`src/rtl/dff_pipe_chain_pkg.sv`:
```
// Shared definitions for the dff_pipe_chain retiming pipe: occupancy update
// operations and the rule that picks one from the transfer events of a cycle.
package dff_pipe_chain_pkg;

    typedef enum logic [1:0] {
        OCC_HOLD,
        OCC_INC,
        OCC_DEC,
        OCC_CLEAR
    } occ_op_e;

    // Flush wins over everything; a simultaneous accept and consume cancel out.
    function automatic occ_op_e occ_op(input logic flush, input logic accept, input logic consume);
        if (flush)
            return OCC_CLEAR;
        if (accept && !consume)
            return OCC_INC;
        if (!accept && consume)
            return OCC_DEC;
        return OCC_HOLD;
    endfunction

endpackage

```
`src/rtl/pipe_stage.sv`:
```
// One stage of the pipe: a valid bit plus a data word, loaded under an enable.
// Flush clears the valid bit only; data is written only by a valid incoming word.
module pipe_stage #(
    parameter int               WIDTH     = 8,
    parameter logic [WIDTH-1:0] RESET_VAL = '0
) (
    input  logic             clk,
    input  logic             reset_n,
    input  logic             flush_i,
    input  logic             load_i,
    input  logic             valid_i,
    input  logic [WIDTH-1:0] data_i,
    output logic             valid_o,
    output logic [WIDTH-1:0] data_o
);

    logic             valid_q;
    logic [WIDTH-1:0] data_q;

    // NOTE: sequential state is assigned with <= so every stage samples its
    // upstream neighbour's pre-edge value, whatever order the simulator runs them in.
    always_ff @(posedge clk or negedge reset_n) begin
        if (!reset_n) begin
            valid_q <= 1'b0;
            // NOTE: the data word is reset too, because out_data must show
            // RESET_VAL immediately on reset, not whatever was last in flight.
            data_q  <= RESET_VAL;
        end else begin
            if (flush_i)
                valid_q <= 1'b0;
            else if (load_i)
                valid_q <= valid_i;

            if (load_i && valid_i && !flush_i)
                data_q <= data_i;
        end
    end

    assign valid_o = valid_q;
    assign data_o  = data_q;

endmodule

```
`src/rtl/dff_pipe_chain.sv`:
```
// STAGES-deep valid/ready register pipe with backpressure, bubble collapse,
// synchronous flush and a registered occupancy count.
module dff_pipe_chain
    import dff_pipe_chain_pkg::*;
#(
    parameter int               WIDTH     = 8,
    parameter int               STAGES    = 4,
    parameter logic [WIDTH-1:0] RESET_VAL = '0
) (
    input  logic                         clk,
    input  logic                         reset_n,
    input  logic                         flush,
    input  logic                         in_valid,
    input  logic [WIDTH-1:0]             in_data,
    output logic                         in_ready,
    output logic                         out_valid,
    output logic [WIDTH-1:0]             out_data,
    input  logic                         out_ready,
    output logic [$clog2(STAGES+1)-1:0]  occupancy
);

    localparam int OCC_W = $clog2(STAGES + 1);

    logic [STAGES-1:0] v;
    logic [STAGES-1:0] rdy;
    logic [WIDTH-1:0]  d [STAGES];
    logic              chain_rdy;
    logic              accept;
    logic              consume;
    logic [OCC_W-1:0]  occ_q;
    logic [OCC_W-1:0]  occ_d;

    // A stage may load when it is empty or everything downstream of it can move.
    always_comb begin
        // NOTE: chain_rdy is a combinational temporary; blocking = lets each
        // loop iteration see the value produced by the previous one.
        chain_rdy = out_ready;
        rdy       = '0;
        for (int i = STAGES - 1; i >= 0; i--) begin
            chain_rdy = chain_rdy | !v[i];
            rdy[i]    = chain_rdy;
        end
    end

    for (genvar i = 0; i < STAGES; i++) begin : g_stage
        logic             up_valid;
        logic [WIDTH-1:0] up_data;

        if (i == 0) begin : g_head
            assign up_valid = in_valid;
            assign up_data  = in_data;
        end else begin : g_link
            assign up_valid = v[i-1];
            assign up_data  = d[i-1];
        end

        pipe_stage #(
            .WIDTH     (WIDTH),
            .RESET_VAL (RESET_VAL)
        ) u_stage (
            .clk     (clk),
            .reset_n (reset_n),
            .flush_i (flush),
            .load_i  (rdy[i]),
            .valid_i (up_valid),
            .data_i  (up_data),
            .valid_o (v[i]),
            .data_o  (d[i])
        );
    end

    assign in_ready  = rdy[0] & !flush & reset_n;
    assign out_valid = v[STAGES-1];
    assign out_data  = d[STAGES-1];

    assign accept  = in_valid & in_ready;
    assign consume = out_valid & out_ready;

    always_comb begin
        // NOTE: occ_d gets its hold value first so no path leaves it unassigned
        // and no latch is inferred.
        occ_d = occ_q;
        unique case (occ_op(flush, accept, consume))
            OCC_INC:   occ_d = occ_q + OCC_W'(1);
            OCC_DEC:   occ_d = occ_q - OCC_W'(1);
            OCC_CLEAR: occ_d = '0;
            OCC_HOLD:  occ_d = occ_q;
        endcase
    end

    always_ff @(posedge clk or negedge reset_n) begin
        if (!reset_n)
            occ_q <= '0;
        else
            occ_q <= occ_d;
    end

    assign occupancy = occ_q;

endmodule

```
`config.mk`:
```
export PLATFORM = asap7
export DESIGN_NAME = dff_pipe_chain
export DESIGN_NICKNAME = d
export VERILOG_FILES = /design/src/rtl/dff_pipe_chain_pkg.sv /design/src/rtl/pipe_stage.sv /design/src/rtl/dff_pipe_chain.sv
export SDC_FILE = /design/constraint.sdc
export NUM_CORES = 1
export LEC_CHECK = 0
export BUFFER_PORTS_ARGS = -buffer_cell BUFx3_ASAP7_75t_R
export CORE_UTILIZATION = 50
export CORNER = TC
export CTS_CLUSTER_SIZE = 12
export DETAILED_ROUTE_END_ITERATION = 8
export PLACE_DENSITY = 0.77
export SYNTH_ARGS = -nofsm -noshare
export SYNTH_HDL_FRONTEND = slang
export SYNTH_HIERARCHICAL = 1
export SYNTH_MINIMUM_KEEP_SIZE = 0
export SYNTH_SLANG_ARGS = --single-unit
export TNS_END_PERCENT = 50
```
`constraint.sdc`:
```
# times in ps, capacitances in fF
create_clock -name clk -period 300 [get_ports clk]
set_input_delay 15 -clock clk [delete_from_list [all_inputs] [get_ports clk]]
set_output_delay 15 -clock clk [all_outputs]
set_load 5 [all_outputs]
```
# Word level (Yosys, flattened, before mapping)
# Cells that the tools add are included.
# word_totals
reg_bits,39
in_bits,13
out_inout_bits,13
word_cells,65
# op_classes
n_addsub,2
n_eq_ne,3
muxes,21
n_bitwise,8
n_reduce_logical,22
# ops
op,n
2-to-1 mux 1 bit,14
2-to-1 mux 2 bit,6
logical AND 1 bit,10
case mux 3 bit (3 select lines),1
nonzero test 2 bit,4
zero test 1 bit,7
AND 1 bit,4
"equality test 2 bit, second input constant",2
OR 1 bit,4
"adder 3 x 1 -> 3 bit, second input constant",1
"subtractor 3 x 1 -> 3 bit, second input constant",1
"equality test 2 x 1 -> 1 bit, second input constant",1
zero test 2 bit,1

# Longest topological paths before layout
# Gate-level depths: netlist of run 1.
# depth
ltp_word,18
ltp_mapped,9
ltp_nobuf,8

# Hierarchy
# Netlist of run 1, hierarchy kept.
# modules_own_cells
module,instances,cells_each,area_per_inst_um2,seq_area_each_um2
pipe_stage,4,43,6.371,3.412
dff_pipe_chain,1,38,4.330,1.137

# Worst setup path after synthesis of run 1
# OpenSTA, ideal clock, no wires.
# synth_path
path_type,register to register
start,reg g_stage[3].u_stage.valid_q
end,"reg occ_q[2], in the netlist occupancy[2]"
setup_ps,22.0
t_arrival_ps,268.1
required_time_ps,278.0
slack_ps,10.0
stages_incl_launch_ff,8
path_buffers,1
synth_period_minus_slack_ps,290.0
path_cell_list,DFFASRHQNx1 -> INVx1 -> INVx2 -> OR5x1 -> BUFx6f -> AND5x1 -> OR4x1 -> NAND2x1
# synth_via
elab_chain_len,18
elab_cells_between_ends,28
classes_between,eq/ne (3); mux (11); bitwise (8); reduce/logical (6)
# synth_rtl
element,line,rtl
start: declaration,pipe_stage.sv:17,logic valid_q;
start signal: assignment,pipe_stage.sv:32,valid_q <= valid_i;
zero test 1 bit *,dff_pipe_chain.sv:40,chain_rdy = chain_rdy | !v[i];
OR 1 bit * (4 in series),dff_pipe_chain.sv:40,
via chain_rdy,dff_pipe_chain.sv:27,logic chain_rdy;
AND 1 bit * (2 in series),dff_pipe_chain.sv:72,assign in_ready = rdy[0] & !flush & reset_n;
AND 1 bit *,dff_pipe_chain.sv:76,assign accept = in_valid & in_ready;
zero test 1 bit,dff_pipe_chain_pkg.sv:18,if (!accept && consume)
logical AND 1 bit,dff_pipe_chain_pkg.sv:18,
2-to-1 mux 1 bit (2 in series),dff_pipe_chain_pkg.sv:18,
2-to-1 mux 1 bit,dff_pipe_chain_pkg.sv:16,if (accept && !consume)
2-to-1 mux 2 bit,dff_pipe_chain_pkg.sv:20,return OCC_HOLD;
2-to-1 mux 2 bit *,dff_pipe_chain_pkg.sv:18,
2-to-1 mux 2 bit *,dff_pipe_chain_pkg.sv:16,
equality test 2 x 1 -> 1 bit or equality test 2 bit (tied branches),dff_pipe_chain.sv:83,"unique case (occ_op(flush, accept, consume))"
case mux 3 bit (3 select lines),dff_pipe_chain.sv:83,
end signal: assignment,dff_pipe_chain.sv:93,occ_q <= '0;
end signal: assignment,dff_pipe_chain.sv:95,occ_q <= occ_d;
end: declaration,dff_pipe_chain.sv:30,logic [OCC_W-1:0] occ_q;
# Mark *: on every way through the listed nets, which the timed path passes. The rest lies on a longest branch. The select of a mux whose other input is x is not followed.
# A chain may end at the register's enable or synchronous reset.

# Worst setup path in the final report of run 1
# layout_path
start,reg g_stage[3].u_stage.valid_q
end,out in_ready
# layout_via
elab_chain_len,7
# layout_rtl
element,line,rtl
zero test 1 bit,dff_pipe_chain.sv:40,
OR 1 bit (4 in series),dff_pipe_chain.sv:40,
AND 1 bit (2 in series),dff_pipe_chain.sv:72,
end: declaration,dff_pipe_chain.sv:15,"output logic in_ready,"
# Every way passes these cells.

==> results of run 1 <==
cell families (layout without fill, tap and decap cells):
logic type	count (synthesis)	count (layout)
flops	39	39
buf+inv	66	123
simple gates	59	59
other cells	5	39
compound gates	39	39
xor+xnor	2	2
per-stage QoR:
step | hold WS (ps) | instances | power (mW) | setup slack, ps
final | 3.432 | 357 | 0.3432 | 10.67
after global routing | 3.267 | 357 | 0.3552 | 0.5008
after CTS | 2.943 | 353 | 0.3440 | 1.542
after detailed placement | 39.48 | 323 | 0.2551 | 37.47
after global placement | 38.71 | 323 | 0.2534 | 40.17
after floorplan | -6.163 | 244 | 0.2302 | 9.961
cell usage in the layout, fill, tap and decap left out:
master and count:
AOI21x1 1, NAND3x1 1, BUFx2 24, AO21x2 32
INVx1 52, AND4x2 35, OR3x1 2, DFFASRHQNx1 39
INVx4 4, INVx2 1, NOR2x1 1, BUFx3 38
OAI21x1 2, OR5x1 1, NAND2x1 6, AND2x2 4
OR4x1 1, OR2x4 1, AND5x1 1, XNOR2x2 2
BUFx6f 1, OR3x2 4, INVx5 1, BUFx10 1
INVx3 1, AND3x1 2, TIEHIx1 39, OA211x2 4
sequential cells by signal (all words and copies together), names as in the netlist:
| register | flops |
|---|---|
| g_stage.u_stage/data_o | 32 |
| g_stage.u_stage/valid_o | 4 |
| occupancy | 3 |
layout make-up:
cell class                      instances  share of cell area
Clock buffer                            6             0.01528
Clock inverter                          2            0.004700
Timing Repair Buffer                   58              0.1304
Tap cell                               56             0.04387
Inverter                               57             0.07207
Sequential cell                        39              0.3972
Multi-Input combinational cell        100              0.2906
Tie cell                               39             0.04583
Yosys cell counts (2+ instances only):
master       number
BUFx6f            9
TIEHIx1           5
OR3x2             4
XNOR2x2           2
OAI21x1           2
OR3x1             2
AND4x2           35
DFFASRHQNx1      39
NAND2x1           6
INVx4             4
OA211x2           4
AND2x2            4
INVx1            52
AO21x2           32
AND3x1            2
what timing repair did:
action | 4_1_cts | 5_1_grt
hold buffers | 19 | 0
gates cloned | 0 | 0
setup buffers | 3 | 4
hold endpoints to repair | 50 | 0
resized for setup | 1 | 0
pin swaps | 0 | 1
setup endpoints to repair | 1 | 1
worst max-delay path, delay by kind of cell (launching register included):
| family | cells | cell delay [ps] |
|---|---|---|
| buf+inv | 4 | 78 |
| flops | 1 | 68 |
| simple gates | 2 | 73 |
path summary, 6_finish.rpt:
path / cells past startpoint / endpoint / slack (ps) / start
min reg2reg: 2 / g_stage[3].u_stage/data_o[6]$_DFFE_PN0P_ / 71 / g_stage[3].u_stage/data_o[6]$_DFFE_PN0P_
min: 3 / g_stage[3].u_stage/data_o[0]$_DFFE_PN0P_ / 3 / reset_n
min in group clk: 4 / occupancy[2]$_DFFE_PN0N_ / 5 / flush
max: 6 / in_ready / 11 / g_stage[3].u_stage/valid_o$_DFFE_PN0P_
max in group asynchronous: 3 / occupancy[0]$_DFFE_PN0N_ / 258 / reset_n
max reg2reg: 8 / g_stage[0].u_stage/data_o[6]$_DFFE_PN0P_ / 16 / g_stage[3].u_stage/valid_o$_DFFE_PN0P_
power by group through the flow:
stage	sequential, mW	clock [mW]	combinational [mW]
detailed placement	0.157	0	0.0979
global route	0.154	0.0932	0.108
CTS	0.153	0.0884	0.103
global placement	0.157	0	0.0969
floorplan	0.156	0	0.0741
finish	0.153	0.0875	0.103
metal layers:
layer | track usage | vias to the layer above
M4 | 0.02320 | 25
M5 | 0.02463 | 0
M3 | 0.1485 | 128
M1 | - | 829
M7 | 0 | -
M2 | 0.1389 | 1151
M6 | 0 | 0
==> metrics.md, run 1 <==
| Metric | Value |
|---|---|
| Synthesized area | 29.82 µm² |
| Fmax | 3.456 GHz |
| CTS clk-pin slew, worst paths | 38 ps |
| Nets | 313 |
| CTS root buffer | BUFx2 |
| Starting Density | 0.5143 |
| Comb power frac | 0.300 |
| Highest Signal Layer | M5 |
| Final Setup Violations | 0 |
| DRC viols | 0 |
| Netlist cell types | 23 |
| Simple-gate share of the synthesized area | 0.2152 |
| CTS tree | done |
| Reg power frac | 0.445 |
| 1st-iter DRT viols | 28 |
| TNS Setup | 0 ps |
| H-tree levels | 2 |
| Antenna Nets Post-Route | 0 |
| #FFs+latches synth | 39 |
| Remaining Overflow, GRT | 0 |
| Post-synthesis adder-cell area fraction | 0 |
| Largest area contributor in the netlist | DFFASRHQNx1 |
| Row count | 28 |
| Clock Path Buffers | 2 |
| Area contributors post-synth | DFFASRHQNx1 50%, AND4x2 14%, AO21x2 11% |
| Net Switching | 0.1148 mW |
| Synth Area per Inst | 0.1420 µm² |
| Port Buffers | 25 |
| Maximum fanout along the worst path | 4 |
| First-pass GRT wire length | 865 µm |
| Power Dens Cells | 9220 mW/mm² |
| DR WL/cell | 1.406 µm |
| DP HPWL | 373.1 µm |
| Hold WC Path Type | in -> async |
| Post-synthesis compound-gate area fraction | 0.1369 |
| WL M4 | 51 µm |
| Core Area | 57.97 µm² |
| CP Launch Type | flip-flop |
| Wl on M2 | 178 µm |
| DIE AREA | 94.52 µm² |
| Largest net degree at the start of global routing | 40 |
| DP Area | 34.42 µm² |
| Peak VDD IR | 2.532 mV |
| Fin. Hold Viols | 0 |
| Synth warn | 36 |
| Drt via density | 5.975 |
| Final Instance Area | 37.22 µm² |
| Final Util | 0.6421 |
| Clock power frac | 0.255 |
| Worst-Skew Late Latency | 55 ps |
| Layout cell share with drive strength beyond 1 | 0.5083 |
| Synth top area share | 0.4958 |
| Slew @ Worst Pin | 118.9 ps |
| Die Span Y | 9.722 µm |
| Fillers | 300 |
| Slowest stage cell, crit path | DFFASRHQNx1 |
| CP cell instances | INVx1 -> INVx2 -> OR5x1 -> BUFx6f -> AND3x1 -> BUFx3 |
| Slew margin rel. | 0.6285 |
| Leak | 29.42 nW |
| Largest family of logic cells by synthesized area | simple AND/OR/NAND/NOR gates |
| XOR/XNOR share of the synthesized area | 0.01076 |
| Clk_skew | 5.181 ps |
| Slowest stage delay, CP | 68 ps |
| Min cycle time layout | 289.3 ps |
| Die X-Extent | 9.722 µm |
| Switch share | 0.3346 |
| Cts bufs inserted | 5 |
| Max_cap viols | 0 |
| Post-Synthesis Cells | 210 |
| CP arrival | 274 ps |
| Fin. max-slew vios | 0 |
| Ys flop type | DFFASRHQNx1 |
| DR WL M3 | 255 µm |
| Multi-input logic area | 10.82 µm² |
| FF/Latch Area | 14.78 µm² |
| Outcome | completed |
| Tot GR Track Use | 0.06910 |
| Tcrit/Tclk final | 0.9644 |
| CTS sink cnt | 39 |
| # diodes | 0 |
| RSZ-0062 raised after global routing | no |
| Number of global-route vias before repair | 2003 |
| Crit path kind | reg -> out |
| Post-synthesis sequential area ratio | 0.4958 |
| Asr flop ratio synth | 1.000 |
| Routability Congestion | 0.5821 |
| Synth-to-Final Area Change | 24.84% |
| Detailed Routing Iterations Pass 1 | 2 |
| Required time worst endpoint | 285 ps |
| Routed WL | 502 µm |
| Crit path capture type | primary output |
| Pint | 0.2283 mW |
| I/O pin total | 26 |
| Vias after detailed routing | 2133 |
Note: power is estimated with default switching activity, not from simulation.
==> run 2, diff against run 1 <==
- clock period: 300 -> 350 ps (I/O delays scaled with it)
==> run 2 against run 1 <==
Global-route usage increased by 0.10 points. Cell count decreased by 3.4%. Largest cell class unchanged. Critical path type unchanged. Wire length increased by 1.2%. Critical path depth unchanged.
==> metrics.md, run 2 (same netlist as run 1, synthesis figures left out) <==
| Metric | Value |
|---|---|
| DRC viols | 0 (unchanged) |
| Row count | 28 (unchanged) |
| FF/Latch Area | 14.78 µm² (unchanged) |
| GRT busiest layer | M3 |
| Detailed Routing Iterations Pass 1 | 3 (+1) |
| Slew @ Worst Pin | 106.7 ps (-12.18 ps) |
| Post-CTS sizing | 0 (-1) |
| 1st-iter DRT viols | 29 (+3.6%) |
| DIE AREA | 94.52 µm² (unchanged) |
| GRT M4 Usage | 0.02235 (-0.0008435) |
| Most frequent cells in the layout | 52 x INVx1, 39 x DFFASRHQNx1, 39 x TIEHIx1 |
| Starting Density | 0.5143 (unchanged) |
| Cts bufs inserted | 5 (unchanged) |
| # diodes | 0 (unchanged) |
| Number of flip-flops under the largest register name | 32 (unchanged) |
| Nets | 301 (-3.8%) |
| Remaining Overflow, GRT | 0 (unchanged) |
| Power, Total | 0.2948 mW (-14%) |
| Inst Count DP | 322 (-0.31%) |
| Required time worst endpoint | 333 ps (+48 ps) |
| Comb power frac | 0.295 (-0.005) |
| Cell family with most CP delay | buffers and inverters |
| Maximum fanout along the worst path | 12 (+8) |
| Slowest stage delay, CP | 70 ps (+2 ps) |
| M3 usage | 0.1540 (+0.005502) |
| I/O pin total | 26 (unchanged) |
| Net Switching | 0.1002 mW (-13%) |
| Largest net degree at the start of global routing | 36 (-10%) |
| Crit path capture type | primary output |
| Synth-to-Final Area Change | 21.32% |
| Slew margin rel. | 0.6666 (+0.03805) |
| Power Dens Cells | 8149 mW/mm² (-12%) |
| Die X-Extent | 9.722 µm (unchanged) |
| Most common cell after layout, fill and taps aside | INVx1 |
| Non-filler cells in the finished layout | 345 (-3.4%) |
| H-tree levels | 2 (unchanged) |
| CTS Hold Bufs | 15 (-4) |
| Tot GR Track Use | 0.07012 (+0.001014) |
| DP HPWL | 374.6 µm (+0.40%) |
| Clk_skew | 4.361 ps (-0.8193 ps) |
| Slowest stage cell, crit path | DFFASRHQNx1 |
| CTS clk-pin slew, worst paths | 38 ps (about the same) |
| Routability Congestion | 0.5649 (-3.0%) |
| Max_cap viols | 0 (unchanged) |
| CTS tree | done |
| Multi-input logic area | 10.82 µm² (unchanged) |
| Clock power frac | 0.261 (+0.006) |
| Outcome | completed |
| Fmax | 3.162 GHz |
| Peak VDD IR | 2.207 mV (-13%) |
| Layout cell share with drive strength beyond 1 | 0.4879 (-0.02042) |
| CP arrival | 299 ps (+24 ps) |
| M2 Usage GRT | 0.1386 (-0.0003255) |
| Hold WC Path Type | in -> async |
| Min cycle time layout | 316.3 ps |
| First-pass GRT wire length | 870 µm (+0.58%) |
| Critical Path Most Common Cell | BUFx3 |
| Final Instance Area | 36.17 µm² (-2.8%) |
| Post-CTS setup buffers | 0 (-3) |
| Pint | 0.1946 mW (-15%) |
| Switch share | 0.3398 (+0.005189) |
| Final Util | 0.6240 (-0.01811) |
| TNS Setup | 0 ps (unchanged) |
| Reg power frac | 0.444 (about the same) |
| Buf+Inv Stages, Crit Path | 4 (unchanged) |
| CP Launch Type | flip-flop |
| Worst-Skew Late Latency | 54 ps (about the same) |
| Drt via density | 5.945 (-0.50%) |
| Final Setup Violations | 0 (unchanged) |
| Port Buffers | 25 (unchanged) |
| Leak | 27.24 nW (-7.4%) |
| Routed WL | 508 µm (+1.2%) |
| RSZ-0062 raised after global routing | no |
| DP Area | 34.34 µm² (-0.25%) |
| Fin. max-slew vios | 0 (unchanged) |
| CTS root buffer | BUFx2 |
| CP cell instances | INVx1 -> INVx2 -> OR5x1 -> BUFx3 -> AND3x1 -> BUFx3 |
| Fillers | 329 (+9.7%) |
| Clock Path Buffers | 2 (unchanged) |
| Vias after detailed routing | 2051 (-3.8%) |
| DR WL/cell | 1.472 µm (+4.7%) |
| CTS sink cnt | 39 (unchanged) |
| Number of global-route vias before repair | 2019 (+0.80%) |
| Crit path kind | reg -> out |
| Antenna Nets Post-Route | 0 (unchanged) |
| Fin. Hold Viols | 0 (unchanged) |
| Tcrit/Tclk final | 0.9036 |
| Die Span Y | 9.722 µm (unchanged) |
| Core Area | 57.97 µm² (unchanged) |
[run 2: cell count changes in the layout (fill, tap and decap cells not counted)]
cell	before	now
BUFx6f	1	0
BUFx3	38	31
BUFx2	24	20
[run 2: per-stage QoR]
| step | worst slack (ps) | hold slack (ps) |
|---|---|---|
| floorplan | 59.96 | -3.663 |
| global placement | 73.91 | 14.59 |
| detailed placement | 69.60 | 14.57 |
| CTS | 32.70 | 0.9791 |
| global route | 23.13 | 1.411 |
| finish | 33.74 | 2.282 |
[run 2: path summary, 6_finish.rpt]
| check | start | end | slack [ps] | depth (start not counted) |
|---|---|---|---|---|
| max | g_stage[3].u_stage/valid_o$_DFFE_PN0P_ | in_ready | 34 | 6 |
| min | reset_n | g_stage[0].u_stage/data_o[1]$_DFFE_PN0P_ | 2 | 4 |
| max reg2reg | g_stage[3].u_stage/valid_o$_DFFE_PN0P_ | occupancy[0]$_DFFE_PN0N_ | 67 | 7 |
| min reg2reg | occupancy[2]$_DFFE_PN0N_ | occupancy[2]$_DFFE_PN0N_ | 70 | 2 |
| max in group asynchronous | reset_n | g_stage[0].u_stage/data_o[5]$_DFFE_PN0P_ | 291 | 4 |
| min in group clk | flush | occupancy[2]$_DFFE_PN0N_ | 8 | 4 |
[run 2: layout make-up]
| cell class | count | area share |
|---|---|---|
| Sequential cell | 39 | 0.4087 |
| Multi-Input combinational cell | 100 | 0.2991 |
| Timing Repair Buffer | 46 | 0.1052 |
| Inverter | 57 | 0.07416 |
| Tie cell | 39 | 0.04716 |
| Tap cell | 56 | 0.04514 |
| Clock buffer | 6 | 0.01572 |
| Clock inverter | 2 | 0.004837 |
[run 2: power by group through the flow]
| stage | combinational, mW | clock (mW) | sequential [mW] |
|---|---|---|---|
| after floorplan | 0.0635 | 0 | 0.134 |
| after global placement | 0.0831 | 0 | 0.134 |
| after detailed placement | 0.0838 | 0 | 0.135 |
| after CTS | 0.0871 | 0.0775 | 0.131 |
| after global routing | 0.0913 | 0.0805 | 0.132 |
| final | 0.0869 | 0.0769 | 0.131 |
[run 2: per-layer routing]
layer / share of wire / vias to the layer above / routed length, µm
M5: 0.033 / 0 / 17
M4: 0.083 / 21 / 42
M2: 0.35 / 1121 / 179
M1: - / 805 / -
M6: 0 / 0 / 0
M3: 0.53 / 104 / 268
M7: 0 / - / 0
[run 2: worst register-to-register path: stages, from the launching register on]
cell and delay, ps:
DFFASRHQNx1 70, INVx1 30, INVx2 15, OR5x1 51, BUFx3 32, AND2x2 28, XNOR2x2 28, AND2x2 19
